==> src/rtl/key_entry_controller.sv <==
// PS/2 scancode sequencer: assembles hex-digit make codes into a fixed-length key.
// Optional build macro KEY_REPEAT_FILTER_EN suppresses typematic repeats of the same make code.
module key_entry_controller #(
    parameter int DIGITS  = 4,
    parameter int TIMEOUT = 20000
) (
    input  logic                           CLK,
    input  logic                           RST,
    input  logic                           code_valid,
    input  logic [7:0]                     code,
    output logic [4*DIGITS-1:0]            key_out,
    output logic                           key_ready,
    output logic [$clog2(DIGITS+1)-1:0]    digit_count,
    output logic                           entry_error
);

    localparam int KW = 4 * DIGITS;
    localparam int CW = $clog2(DIGITS + 1);
    localparam int TW = $clog2(TIMEOUT + 1);

    localparam logic [7:0] SC_BREAK = 8'hF0;
    localparam logic [7:0] SC_EXT   = 8'hE0;
    localparam logic [7:0] SC_ENTER = 8'h5A;
    localparam logic [7:0] SC_BKSP  = 8'h66;
    localparam logic [7:0] SC_ESC   = 8'h76;

    typedef enum logic [1:0] {
        IDLE,
        BRK,
        EXT,
        EXT_BRK
    } state_t;

    state_t          state;
    state_t          state_nxt;
    logic [TW-1:0]   timer;
    logic [KW-1:0]   buffer;

    logic            make_evt;
    logic            ext_enter;
    logic            brk_done;
    logic            timeout_hit;
    logic            make_act;
    logic [4:0]      nib_hit;
    logic            is_digit;
    logic            is_enter;
    logic            is_bksp;
    logic            is_esc;
    logic            full;

    // {hit, nibble} for hex-digit make codes; hit=0 for everything else.
    function automatic logic [4:0] hex_nibble(input logic [7:0] c);
        logic [4:0] r;
        r = '0;
        case (c)
            8'h45: r = {1'b1, 4'h0};
            8'h16: r = {1'b1, 4'h1};
            8'h1E: r = {1'b1, 4'h2};
            8'h26: r = {1'b1, 4'h3};
            8'h25: r = {1'b1, 4'h4};
            8'h2E: r = {1'b1, 4'h5};
            8'h36: r = {1'b1, 4'h6};
            8'h3D: r = {1'b1, 4'h7};
            8'h3E: r = {1'b1, 4'h8};
            8'h46: r = {1'b1, 4'h9};
            8'h1C: r = {1'b1, 4'hA};
            8'h32: r = {1'b1, 4'hB};
            8'h21: r = {1'b1, 4'hC};
            8'h23: r = {1'b1, 4'hD};
            8'h24: r = {1'b1, 4'hE};
            8'h2B: r = {1'b1, 4'hF};
            default: r = '0;
        endcase
        return r;
    endfunction

    assign timeout_hit = (state != IDLE) && (timer == TW'(TIMEOUT - 1));

    // ---------------- prefix FSM ----------------
    always_ff @(posedge CLK) begin
        if (RST) begin
            state <= IDLE;
        end else begin
            state <= state_nxt;
        end
    end

    // A strobe always wins over a simultaneous timeout expiry.
    always_comb begin
        state_nxt = state;
        make_evt  = 1'b0;
        ext_enter = 1'b0;
        brk_done  = 1'b0;
        if (code_valid) begin
            case (state)
                IDLE: begin
                    if (code == SC_BREAK) begin
                        state_nxt = BRK;
                    end else if (code == SC_EXT) begin
                        state_nxt = EXT;
                    end else begin
                        make_evt = 1'b1;
                    end
                end
                BRK: begin
                    brk_done  = 1'b1;
                    state_nxt = IDLE;
                end
                EXT: begin
                    if (code == SC_BREAK) begin
                        state_nxt = EXT_BRK;
                    end else begin
                        ext_enter = (code == SC_ENTER);
                        state_nxt = IDLE;
                    end
                end
                EXT_BRK: begin
                    brk_done  = 1'b1;
                    state_nxt = IDLE;
                end
                default: state_nxt = IDLE;
            endcase
        end else if (timeout_hit) begin
            state_nxt = IDLE;
        end
    end

    always_ff @(posedge CLK) begin
        if (RST) begin
            timer <= '0;
        end else if (code_valid || timeout_hit || state == IDLE) begin
            timer <= '0;
        end else begin
            timer <= timer + 1'b1;
        end
    end

    // ---------------- typematic repeat filter ----------------
`ifdef KEY_REPEAT_FILTER_EN
    logic [7:0] last_make;

    always_ff @(posedge CLK) begin
        if (RST) begin
            last_make <= '0;
        end else if (brk_done || (!code_valid && timeout_hit)) begin
            last_make <= '0;
        end else if (make_evt) begin
            last_make <= code;
        end
    end

    assign make_act = make_evt && (code != last_make);
`else
    assign make_act = make_evt;
`endif

    // ---------------- key decode ----------------
    always_comb begin
        nib_hit  = hex_nibble(code);
        is_digit = make_act && nib_hit[4];
        is_enter = (make_act && code == SC_ENTER) || ext_enter;
        is_bksp  = make_act && code == SC_BKSP;
        is_esc   = make_act && code == SC_ESC;
        full     = (digit_count == CW'(DIGITS));
    end

    // ---------------- edit buffer and outputs ----------------
    always_ff @(posedge CLK) begin
        if (RST) begin
            buffer      <= '0;
            digit_count <= '0;
            key_out     <= '0;
            key_ready   <= 1'b0;
            entry_error <= 1'b0;
        end else begin
            key_ready   <= 1'b0;
            entry_error <= 1'b0;
            if (is_digit) begin
                if (!full) begin
                    buffer      <= (buffer << 4) | KW'(nib_hit[3:0]);
                    digit_count <= digit_count + 1'b1;
                end else begin
                    entry_error <= 1'b1;
                end
            end else if (is_enter) begin
                if (full) begin
                    key_out     <= buffer;
                    key_ready   <= 1'b1;
                    buffer      <= '0;
                    digit_count <= '0;
                end else begin
                    entry_error <= 1'b1;
                end
            end else if (is_bksp) begin
                if (digit_count != '0) begin
                    buffer      <= buffer >> 4;
                    digit_count <= digit_count - 1'b1;
                end
            end else if (is_esc) begin
                buffer      <= '0;
                digit_count <= '0;
            end
        end
    end

endmodule
==> config.mk <==
export PLATFORM = ihp-sg13g2
export DESIGN_NAME = key_entry_controller
export DESIGN_NICKNAME = d
export VERILOG_FILES = /design/src/rtl/key_entry_controller.sv
export SDC_FILE = /design/constraint.sdc
export NUM_CORES = 1
export LEC_CHECK = 0
export BUFFER_PORTS_ARGS = -buffer_cell sg13g2_buf_2
export CORE_MARGIN = 25
export CORE_UTILIZATION = 50
export CTS_CLUSTER_DIAMETER = 30
export DETAILED_ROUTE_END_ITERATION = 7
export PLACE_DENSITY = 0.73
export SYNTH_ARGS = -nofsm -noshare
export SYNTH_HDL_FRONTEND = slang
export SYNTH_SLANG_ARGS = --single-unit
==> constraint.sdc <==
create_clock -name CLK -period 1.4 [get_ports CLK]
set_input_delay 0.14 -clock CLK [delete_from_list [all_inputs] [get_ports CLK]]
set_output_delay 0.14 -clock CLK [all_outputs]
set_load 0.05 [all_outputs]
### Word-level counts from Yosys, hierarchy flattened

Index checks and enable logic that the tools add are counted.

| storage, ports and cells | value |
|---|---|
| logic and storage cells | 94 |
| output and inout bits | 21 |
| input port bits | 11 |
| register bits after elaboration | 54 |

| operators by class | value |
|---|---|
| bitwise gates (word level) | 3 |
| equality and inequality tests | 30 |
| mux-type cells | 32 |
| add/sub/neg operators | 3 |
| reduce and logical (&&, ||, !) cells | 19 |

Operator list:

| operator | count |
|---|---|
| $mux 16 | 7 |
| $eq 8x6->1 const B | 11 |
| $pmux 5 s16 | 1 |
| $eq 8x7->1 const B | 5 |
| $eq 8x5->1 const B | 3 |
| $mux 3 | 7 |
| $eq 8x8->1 const B | 2 |
| $or 16x4->16 | 1 |
| $add 15x1->15 const B | 1 |
| $eq 15x15->1 const B | 1 |
| $mux 1 | 11 |
| $mux 2 | 5 |
| $pmux 2 s3 | 1 |
| $logic_and 1x1->1 | 5 |
| $eq 2x2->1 const B | 2 |
| $ne 4x3->1 const B | 1 |
| $ne 4x4->1 const B | 1 |
| $reduce_and 4->1 | 1 |
| $reduce_bool 2->1 | 2 |
| $reduce_bool 4->1 | 1 |
| $reduce_or 2->1 | 2 |
| $add 3x1->3 const B | 1 |
| $eq 3x3->1 const B | 1 |
| $logic_or 1x1->1 | 3 |
| other kinds (10) | 11 |

### Logic depth before layout (Yosys ltp)

Gate-level depths: netlist (run 1).

| logic depth | value |
|---|---|
| depth after elaboration | 10 |
| mapped depth | 12 |
| depth with buffers taken out | 8 |

### Worst setup path after synthesis (run 1)

Ideal clock, no wire load.

| timing path | value |
|---|---|
| kind | input to register |
| from | input port code[4] |
| to | register buffer[14] |
| setup slack | -129 ps |
| library setup time | 128 ps |
| path buffers | 3 |
| data required time | 1,272 ps |
| stages on the path | 11 |
| arrival | 1,402 ps |
| cells stage by stage | buf_8 > buf_16 > nand3b_1 > or4_1 > nor4_2 > o21ai_1 > a221oi_1 > a21oi_2 > buf_4 > nand2b_1 > a21oi_1 |

| between the ends | value |
|---|---|
| word-level cells in the longest chain between the ends | 9 |
| elaborated cells on any way between the ends | 42 |
| those cells by class | 24 x eq/ne; 11 x mux; 7 x reduce/logical |

Ends and longest elaborated chain:

| element | line | text |
|---|---|---|
| start, declared | 10 | `input logic [7:0] code,` |
| $eq 8x8->1 | 99 | `end else if (code == SC_EXT) begin` |
| $mux 1 | 99 |  |
| $mux 1 | 97 | `if (code == SC_BREAK) begin` |
| $mux 1 | 95 | `case (state)` |
| $mux 1 | 94 | `if (code_valid) begin` |
| $logic_and 1x1->1, on equally long branches | 161, 162 |  |
| $logic_or 1x1->1 or $mux 16 (tied branches) | 161, 194 |  |
| $ne 4x3->1 (no line) (tied with other cells) | n/a |  |
| $reduce_and 4->1 (no line) or $mux 16 (tied branches) | n/a |  |
| end signal, assigned | 180 | `buffer <= (buffer << 4) \| KW'(nib_hit[3:0]);` |
| end signal, assigned | 196 | `buffer <= buffer >> 4;` |
| end, declared | 37 | `logic [KW-1:0] buffer;` |

Several ways; a longest one is shown, not always the timed one.
A chain may end at the register's enable or synchronous reset.

### Worst setup path after layout (run 1)

| timing path | value |
|---|---|
| from | register state[0] |
| to | register buffer[12] |

| between the ends | value |
|---|---|
| word-level cells in the longest chain between the ends | 7 |
| elaborated cells on any way between the ends | 19 |
| those cells by class | 4 x eq/ne; 7 x mux; 8 x reduce/logical |

Ends and longest elaborated chain:

| element | line | text |
|---|---|---|
| start, declared | 34 | `state_t state;` |
| start signal, assigned | 84 | `state <= state_nxt;` |
| $logic_not 2->1 | 95 |  |
| $mux 1 | 95 |  |
| $mux 1 | 94 |  |
| $logic_and 1x1->1, on equally long branches | 161, 162 |  |
| $logic_or 1x1->1 or $mux 16 (tied branches) | 161, 194 |  |
| $ne 4x3->1 (no line) (tied with other cells) | n/a |  |
| $reduce_and 4->1 (no line) or $mux 16 (tied branches) | n/a |  |

Several ways; a longest one is shown, not always the timed one.

==> results of run 1 <==
==> cells by family after synthesis <==
group / after synthesis / share of synthesized area
AND/OR/NAND/NOR: 200 / 0.317
buffers and inverters: 33 / 0.0606
AO/OA/AOI/OAI: 65 / 0.112
multiplexers: 2 / 0.00628
XOR/XNOR: 18 / 0.0452
flip-flops: 54 / 0.458
other: 1 / 0.00126
==> critical path, cell delays in order, from the launching register on <==
cell and delay, ns:
dfrbpq_1 0.19, nand2b_2 0.15, buf_8 0.10, nor4_2 0.12, o21ai_1 0.09, a221oi_1 0.23, a21oi_2 0.09, buf_1 0.10
buf_2 0.10, nand2b_1 0.09, a21oi_1 0.06
==> metrics by stage <==
| step | TNS [ns] | hold WS, ns | instances |
|---|---|---|---|
| 2_1_floorplan | -1.97 | 0.256 | 426 |
| 3_3_place_gp | -3.54 | 0.284 | 527 |
| 3_5_place_dp | -4.79 | 0.288 | 527 |
| 4_1_cts | -0.229 | 0.0494 | 543 |
| 5_1_grt | -1.59 | 0.0467 | 551 |
| 6_report | -0.0932 | 0.0604 | 551 |
==> power breakdown <==
| part | internal (uW) | switching (uW) |
|---|---|---|
| Clock | 241 | 316 |
| Combinational | 93.8 | 121 |
| Sequential | 2100 | 9.77 |
| Total | 2430 | 446 |
==> registers in the layout, summed over array words and instances (netlist names) <==
register     flops
key_ready        1
digit_count      3
entry_error      1
timer           15
key_out         16
buffer          16
state            2
==> area by class of cell <==
class,count,area share
Inverter,9,0.00673
Tie cell,54,0.0539
Clock buffer,9,0.0180
Clock inverter,2,0.00150
Sequential cell,54,0.364
Timing Repair Buffer,138,0.168
Multi-Input combinational cell,285,0.388
==> layout by cell type, fill, tap and decap left out, types with 12 or more instances in the layout <==
cell type	netlist	layout
nand3_1	14	14
buf_1	13	88
and2_1	19	19
a21oi_1	32	32
dfrbpq_1	54	52
tiehi	1	54
nor2_1	44	39
nand2_1	46	46
a22oi_1	16	16
buf_2	2	40
nor3_2	11	12
nand2b_1	15	14
buf_4	5	13
==> how the worst max path moves through the flow <==
stage	from	to	slack (ns)	depth (start not counted)
2_1_floorplan	code[4]	buffer[14]	-0.13	11
3_5_place_dp	code[0]	buffer[14]	-0.26	11
3_3_place_gp	code[0]	buffer[8]	-0.17	11
5_1_grt	state[0]	buffer[12]	-0.13	10
6_report	state[0]	buffer[12]	-0.03	10
4_1_cts	state[0]	buffer[12]	-0.03	9
==> per-layer routing <==
| layer | vias to the layer above | GRT usage | wire length [um] | part of all wire |
|---|---|---|---|---|
| Metal5 | - | 0 | 12 | 0.0011 |
| Metal4 | 6 | 0.000749 | 349 | 0.033 |
| Metal3 | 84 | 0.0804 | 4090 | 0.39 |
| Metal2 | 1252 | 0.164 | 6140 | 0.58 |
| Metal1 | 1619 | - | - | - |
==> what timing repair did <==
item                                    in CTS  in global routing
gates resized for setup                      8                 18
pin swaps                                    7                  3
setup buffers                                6                  8
endpoints found under the setup margin      17                 38
==> out/metrics.cfg, run 1 <==
[cells_and_area]
multi_input_area_um2 = 2820
n_antenna_cell = 0
regArea_um2 = 2650
final_nets = 562
n_fill_cell = 625
design_area_um2 = 7280
drive_above_1_share = 0.156
syn_to_final_growth_pct = 25.9
post-route-util = 0.642

[clock_network]
cts.sinks = 54
cts_buffer_depth = 2
postCtsHoldBufs = 0
cts_tree = built
cts_buffers = 9
cts_root_buffer = buf_4
clock_latency_ns = 0.23
htreeDepth = 3
clk_pin_slew_ns = 0.05

[synth]
synth.largest_area_cell = dfrbpq_1
yosysWarnings = 1
ys_seq_area_frac = 0.458
postSynthAreaPerCell_um2 = 15.5
netlist_area_um2 = 5780
synth_top_area_frac = 0.458
synth_commonest_cells = dfrbpq_1 (54), nand2_1 (46), nor2_1 (44)
yosys_register_bits = 54
synth_cells = 373
synth_most_common_cell = dfrbpq_1
ys.flop_type = dfrbpq_1
ys_types = 35
synthTopCellsByArea = dfrbpq_1 (46%), nand2_1 (5.8%), nor2_1 (5.5%)

[floorplan]
fp.dieArea_um2 = 24800
dieHeight_um = 158
ios = 32
core.rowCount = 28
core_um2 = 11300
initial_utilization = 0.510
nWellTaps = 0
die_w_um = 158

[global_route]
grt_max_degree = 9
grtUsageTotal = 0.0588
grt_pass1_wl_um = 16900
antenna_found_initial = 0
grt_overflow = 0
first_global_vias = 2879

[setup_path]
cp.arrival_ns = 1.53
crit_type = reg2reg
r2r_start = state[0]
end_kind = register
cp.required_ns = 1.51
reg2regPathDepth = 10
r2r_setup_slack_ns = -0.03
cp_max_fo = 5
start_kind = register
reg2reg_to = buffer[12]

[place]
place.port_buffers = 31
post_dp_cell_area_um2 = 6870
hpwl_um = 8400
gp_congestion = 0.462
place_ws_ns = -0.255

[sta]
min_period_ns = 1.43
report.final.slew_viol_count = 0
hold_viol_final = 0
fin_ws_ns = -0.0285
max_freq_mhz = 700
layout_worst_path_cycle_share = 1.02
setup_viol = 6
maxSlewHeadroom = 0.905
rsz0062_at_grt = true
drv_fanout = 0
tightest_slew_ns = 0.237
fin_skew_ns = 0.00552

[hold_path]
holdPathStages = 2
min_to = key_out[13]
hp-class = in2reg
worstHoldStart = RST

[detailed_routing]
wirelength_um = 10600
via_per_inst = 5.37
routedWlPerCell_um = 19.2
drt_iter0_markers = 174
vias = 2961
firstDrtPassIters = 4
drt.antenna.violating_nets = 0
drc = 0

[power_and_ir_drop]
total_power_uw = 2880
p_leak_uw = 0.280
peakVddDrop_uv = 3770
powerDensity_nw_per_um2 = 396

[flow_run]
maxCapViolCount = 0

[outcome]
outcome = finished, violations left
violations = negative setup slack

(Power assumes the default switching activity.)
==> run 2, diff against run 1 <==
==> constraint.sdc (replaced) <==
create_clock -name CLK -period 1.4 [get_ports CLK]
set_input_delay 0.28 -clock CLK [delete_from_list [all_inputs] [get_ports CLK]]
set_output_delay 0.28 -clock CLK [all_outputs]
set_load 0.05 [all_outputs]
==> run 2 against run 1 <==
The run still ends with negative setup slack unresolved; clock skew increased by 0.00056 ns; combinational power increased by 23%; sequential cell count did not move; clock power rose by 1%; power grew 2.0%; utilization rose by 4.0 points; register-to-register slack improved by 0.03 ns; critical path depth rose by 2; largest power group unchanged.
==> out/metrics.cfg, run 2 (synthesis results as in run 1) <==
[sta]
layout_worst_path_cycle_share = 1.06  ; +0.0363
max_freq_mhz = 676  ; -3.4%
fin_ws_ns = -0.0793  ; -0.0508 ns
rsz0062_at_grt = true
maxSlewHeadroom = 0.898  ; -0.00687
hold_viol_final = 0  ; unchanged
fin_skew_ns = 0.00608  ; +0.000565 ns
tightest_slew_ns = 0.255  ; +0.0172 ns
setup_tns_ns = -1.05  ; -0.953 ns
report.final.slew_viol_count = 0  ; unchanged
setup_viol = 18  ; +12
min_period_ns = 1.48  ; +0.0508 ns
drv_fanout = 0  ; unchanged

[clock_network]
cts_root_buffer = buf_4
htreeDepth = 3  ; unchanged
cts_buffers = 9  ; unchanged
cts_buffer_depth = 2  ; unchanged
cts.sinks = 54  ; unchanged
clk_pin_slew_ns = 0.05  ; about the same
clock_latency_ns = 0.23  ; about the same
postCtsHoldBufs = 0  ; unchanged
cts_tree = built

[cells_and_area]
final_cell_mix = buf_1 (89), tiehi (54), dfrbpq_1 (52), nand2_1 (45), nor2_1 (38)
post-route-util = 0.682  ; +0.0399
top_regs = buffer: 16 flops, key_out: 16 flops, timer: 15 flops
n_antenna_cell = 0  ; unchanged
syn_to_final_growth_pct = 33.7
final_nets = 573  ; +2.0%
drive_above_1_share = 0.190  ; +0.0343
fin_cells = 562  ; +2.0%
n_fill_cell = 566  ; -9.4%
final_common_cell = buf_1

[hold_path]
worstHoldStart = RST
min_to = buffer[13]
holdPathStages = 2  ; unchanged
hp-class = in2reg

[global_route]
first_global_vias = 3024  ; +5.0%
grt_max_degree = 9  ; unchanged
antenna_found_initial = 0  ; unchanged
grt_overflow = 0  ; unchanged
grt_pass1_wl_um = 18300  ; +7.8%
grtUsageTotal = 0.0643  ; +0.00543

[flow_run]
maxCapViolCount = 0  ; unchanged

[power_and_ir_drop]
peakVddDrop_uv = 5720  ; +51%
combPwrFrac = 0.090  ; +0.015
seqPwrFrac = 0.717  ; -0.015
p_switching_uw = 467  ; +4.6%
powerDensity_nw_per_um2 = 380  ; -3.9%
p_leak_uw = 0.268  ; -4.1%
clkPwrFrac = 0.192  ; -0.002
swShare = 0.159  ; +0.00386
total_power_uw = 2940  ; +2.0%
p_int_uw = 2470  ; +1.6%

[detailed_routing]
drt.antenna.violating_nets = 0  ; unchanged
firstDrtPassIters = 6  ; +2
drc = 0  ; unchanged
drt_iter0_markers = 269  ; +55%
vias = 3160  ; +6.7%
wl_metal3_um = 4390  ; +7.5%
routedWlPerCell_um = 20.7  ; +7.7%
wl_metal2_um = 6600  ; +7.5%
via_per_inst = 5.62  ; +4.6%
route.metal4.wl_um = 638  ; +83%
wirelength_um = 11600  ; +9.9%

[setup_path]
reg2reg_to = buffer[12]
cp.arrival_ns = 1.58  ; +0.05 ns
crit_path_start = code[0]
cp.required_ns = 1.51  ; about the same
crit_type = in2reg
start_kind = primary input
r2r_start = state[0]
reg2regPathDepth = 10  ; unchanged
cp_max_fo = 8  ; +3
r2r_setup_slack_ns = 0  ; +0.03 ns
end_kind = register

[outcome]
outcome = finished, violations left
violations = negative setup slack

[floorplan]
ios = 32  ; unchanged
dieHeight_um = 158  ; unchanged
fp.dieArea_um2 = 24800  ; unchanged
nWellTaps = 0  ; unchanged
initial_utilization = 0.510  ; unchanged
core.rowCount = 28  ; unchanged
core_um2 = 11300  ; unchanged
die_w_um = 158  ; unchanged

[place]
hpwl_um = 8470  ; +0.88%
place.port_buffers = 31  ; unchanged
gp_congestion = 0.484  ; +4.8%
placed_cells = 523  ; -0.76%

[run 2: changes by cell type in the layout (fill, tap and decap cells not counted), sizes merged]
cell / change
buf: +11
[run 2: power by group through the flow]
| stage | sequential [uW] | clock, uW | combinational (uW) |
|---|---|---|---|
| 4_1_cts | 2110 | 584 | 215 |
| 3_5_place_dp | 2140 | 0 | 194 |
| 6_report | 2110 | 565 | 265 |
| 3_3_place_gp | 2140 | 0 | 190 |
| 5_1_grt | 2100 | 641 | 288 |
| 2_1_floorplan | 2130 | 0 | 140 |
[run 2: routing by layer]
metal / up-vias / part of all wire / GRT usage
Metal5: - / 0.00052 / 0
Metal4: 2 / 0.055 / 0.00168
Metal3: 123 / 0.38 / 0.0857
Metal2: 1391 / 0.57 / 0.181
Metal1: 1644 / - / -
[run 2: worst max-delay path by stage]
stage                 end  slack (ns)  cells after the start
2_1_floorplan  buffer[14]       -0.26                     11
3_3_place_gp   buffer[15]       -0.30                     10
3_5_place_dp    buffer[8]       -0.32                     11
4_1_cts        buffer[15]       -0.03                      9
5_1_grt        buffer[15]       -0.17                     12
6_report       buffer[12]       -0.08                     12
[run 2: worst max-delay path: stages]
cell and delay, ns:
buf_16 0.06, buf_1 0.06, nor2b_1 0.15, and4_1 0.22, nor2_2 0.06, and4_1 0.12
a221oi_1 0.22, a21oi_2 0.07, buf_8 0.10, buf_8 0.08, nand2b_1 0.08, a21oi_1 0.08
[run 2: per-stage QoR]
stage	instance area (um2)	worst slack, ns	hold slack, ns
2_1_floorplan	6190	-0.260	0.281
3_3_place_gp	6940	-0.298	0.286
3_5_place_dp	6940	-0.322	0.289
4_1_cts	7350	-0.0326	0.210
5_1_grt	7730	-0.168	0.203
6_report	7730	-0.0793	0.224
[run 2: layout make-up]
class | count | area (um2) | area share
multi-input combinational | 285 | 2880 | 0.372
sequential | 54 | 2650 | 0.343
timing repair buffer | 149 | 1620 | 0.209
tie | 54 | 392 | 0.0507
clock buffer | 9 | 131 | 0.0169
inverter | 9 | 50.8 | 0.00657
clock inverter | 2 | 10.9 | 0.00141
[run 2: what timing repair did]
| item | CTS | global route |
|---|---|---|
| gates resized for setup | 15 | 40 |
| setup buffers | 20 | 10 |
| pin swaps | 11 | 21 |
| endpoints found under the setup margin | 19 | 36 |
==> run 3, diff against run 2 <==
==> constraint.sdc (replaced) <==
create_clock -name CLK -period 1.4 [get_ports CLK]
set_input_delay 0.28 -clock CLK [delete_from_list [all_inputs] [get_ports CLK]]
set_output_delay 0.28 -clock CLK [all_outputs]
set_load 0.02 [all_outputs]
==> run 3 against run 2 <==
The run still ends with negative setup slack unresolved; sequential share of layout area grew 0.13 points; critical path depth is the same; global-route usage shrank 0.20 points; design area shrank 0.52%; non-clock buffer count shrank 2; utilization shrank 0.35 points; via count shrank 4.8%; clock power shrank 0.7%; count of clock-buffer cells in the layout is the same; maximum frequency shrank 2.3%; cell count shrank 0.36%; critical endpoint is now buffer[14]; largest cell class unchanged; largest power group unchanged; highest routed layer is now Metal4.
==> out/metrics.cfg, run 3 (synthesis results as in run 1) <==
[detailed_routing]
drc = 0  ; unchanged
drt_iter0_markers = 191  ; -29%
firstDrtPassIters = 4  ; -2
vias = 3009  ; -4.8%
routedWlPerCell_um = 19.5  ; -5.9%
wirelength_um = 10900  ; -6.2%
via_per_inst = 5.37  ; -4.4%
drt.antenna.violating_nets = 0  ; unchanged

[power_and_ir_drop]
seqPwrFrac = 0.722  ; +0.005
peakVddDrop_uv = 3740  ; -35%
clkPwrFrac = 0.192  ; about the same
combPwrFrac = 0.086  ; -0.004
swShare = 0.156  ; -0.00249
p_leak_uw = 0.271  ; +1.2%
p_switching_uw = 457  ; -2.2%
p_int_uw = 2460  ; -0.37%
powerDensity_nw_per_um2 = 380  ; -0.14%
total_power_uw = 2920  ; -0.66%

[setup_path]
start_kind = primary input
end_kind = register
cp.required_ns = 1.50  ; about the same
slowest_stage = a221oi_1
max_stage_delay_ns = 0.24  ; +0.02 ns
crit_type = in2reg
cp_max_fo = 8  ; unchanged
cp.arrival_ns = 1.61  ; +0.03 ns
path_cells = buf_16 -> buf_1 -> xor2_1 -> a21oi_1 -> or4_1 -> and4_1 -> a221oi_1 -> a21oi_2 -> buf_8 -> buf_16 -> nand2b_1 -> a21oi_2

[cells_and_area]
fin_cells = 560  ; -0.36%
top_regs = buffer: 16 flops, key_out: 16 flops, timer: 15 flops
n_antenna_cell = 0  ; unchanged
syn_to_final_growth_pct = 33.0
design_area_um2 = 7690  ; -0.52%
final_common_cell = buf_1
drive_above_1_share = 0.193  ; +0.00247
final_nets = 571  ; -0.35%
final_cell_mix = buf_1 (85), dfrbpq_1 (54), tiehi (54), nand2_1 (46)

[clock_network]
cts_buffer_depth = 2  ; unchanged
htreeDepth = 3  ; unchanged
cts.sinks = 54  ; unchanged
cts_buffers = 9  ; unchanged
cts_root_buffer = buf_4
clk_pin_slew_ns = 0.04  ; about the same
cts_tree = built
postCtsHoldBufs = 0  ; unchanged
clock_latency_ns = 0.23  ; about the same

[outcome]
outcome = finished, violations left
violations = negative setup slack

[sta]
min_period_ns = 1.51  ; +0.0344 ns
fin_skew_ns = 0.0121  ; +0.00600 ns
setup_viol = 18  ; unchanged
rsz0062_at_grt = true
fin_ws_ns = -0.114  ; -0.0344 ns
max_freq_mhz = 661  ; -2.3%
hold_viol_final = 0  ; unchanged
tightest_slew_ns = 0.226  ; -0.0287 ns
maxSlewHeadroom = 0.910  ; +0.0114
report.final.slew_viol_count = 0  ; unchanged
drv_fanout = 0  ; unchanged
layout_worst_path_cycle_share = 1.08  ; +0.0246

[floorplan]
ios = 32  ; unchanged
fp.dieArea_um2 = 24800  ; unchanged
core_um2 = 11300  ; unchanged
initial_utilization = 0.510  ; unchanged
die_w_um = 158  ; unchanged
core.rowCount = 28  ; unchanged
dieHeight_um = 158  ; unchanged
nWellTaps = 0  ; unchanged

[place]
gp_congestion = 0.458  ; -5.4%
hpwl_um = 8440  ; -0.34%
place.port_buffers = 31  ; unchanged
post_dp_cell_area_um2 = 6910  ; -0.39%
place_ws_ns = -0.383  ; -0.0614 ns
placed_cells = 528  ; +0.96%

[global_route]
grt_pass1_wl_um = 17800  ; -2.4%
antenna_found_initial = 0  ; unchanged
grt_max_degree = 9  ; unchanged
grt_overflow = 0  ; unchanged
first_global_vias = 2974  ; -1.7%
grtUsageTotal = 0.0622  ; -0.00200

[hold_path]
hp-class = reg2reg

[flow_run]
maxCapViolCount = 0  ; unchanged

==> run 3: final cells by class <==
class,count,area [um2]
clock buffer,9,131
clock inverter,2,10.9
fill,565,3640
inverter,9,49.0
multi-input combinational,285,2880
sequential,54,2650
tie,54,392
timing repair buffer,147,1570
==> run 3: worst paths after layout <==
kind	startpoint	end	slack [ns]	cells after the start
worst min register to register	key_out[5]	key_out[5]	0.30	2
worst min-delay path	key_out[5]	key_out[5]	0.30	2
worst max register to register	state[0]	buffer[14]	-0.09	10
worst max-delay path	code[4]	buffer[14]	-0.11	12
==> run 3: critical path: cells and delay by family <==
| family | cells | cell delay, ns |
|---|---|---|
| compound gates | 4 | 0.47 |
| xor+xnor | 1 | 0.11 |
| buf+inv | 4 | 0.32 |
| simple gates | 3 | 0.43 |
==> run 3: per-layer routing <==
metal | vias up | wire (um) | track usage
Metal5 | - | 0 | 0
Metal4 | 0 | 509 | 0
Metal3 | 92 | 4150 | 0.0833
Metal2 | 1279 | 6250 | 0.177
Metal1 | 1638 | - | -
==> run 3: power groups by stage <==
stage / logic [uW] / clock network, uW / registers, uW
floorplan: 140 / 0 / 2130
global placement: 187 / 0 / 2140
detailed placement: 192 / 0 / 2140
CTS: 223 / 584 / 2110
global route: 276 / 644 / 2100
finish: 250 / 561 / 2110
==> run 3: timing repair <==
| action | 4_1_cts | 5_1_grt |
|---|---|---|
| endpoints found under the hold margin | 0 | 0 |
| resized for setup | 29 | 34 |
| setup buffers | 20 | 8 |
| endpoints found under the setup margin | 19 | 40 |
| pin swaps | 21 | 21 |
| gates cloned | 0 | 0 |
==> run 3: metrics by stage <==
step,util,hold WS (ns),setup TNS [ns]
floorplan,-,0.281,-4.29
global placement,0.610,0.285,-8.76
detailed placement,0.610,0.291,-10.08
CTS,0.653,0.302,-0.398
global route,0.679,0.306,-3.64
finish,0.679,0.298,-1.21
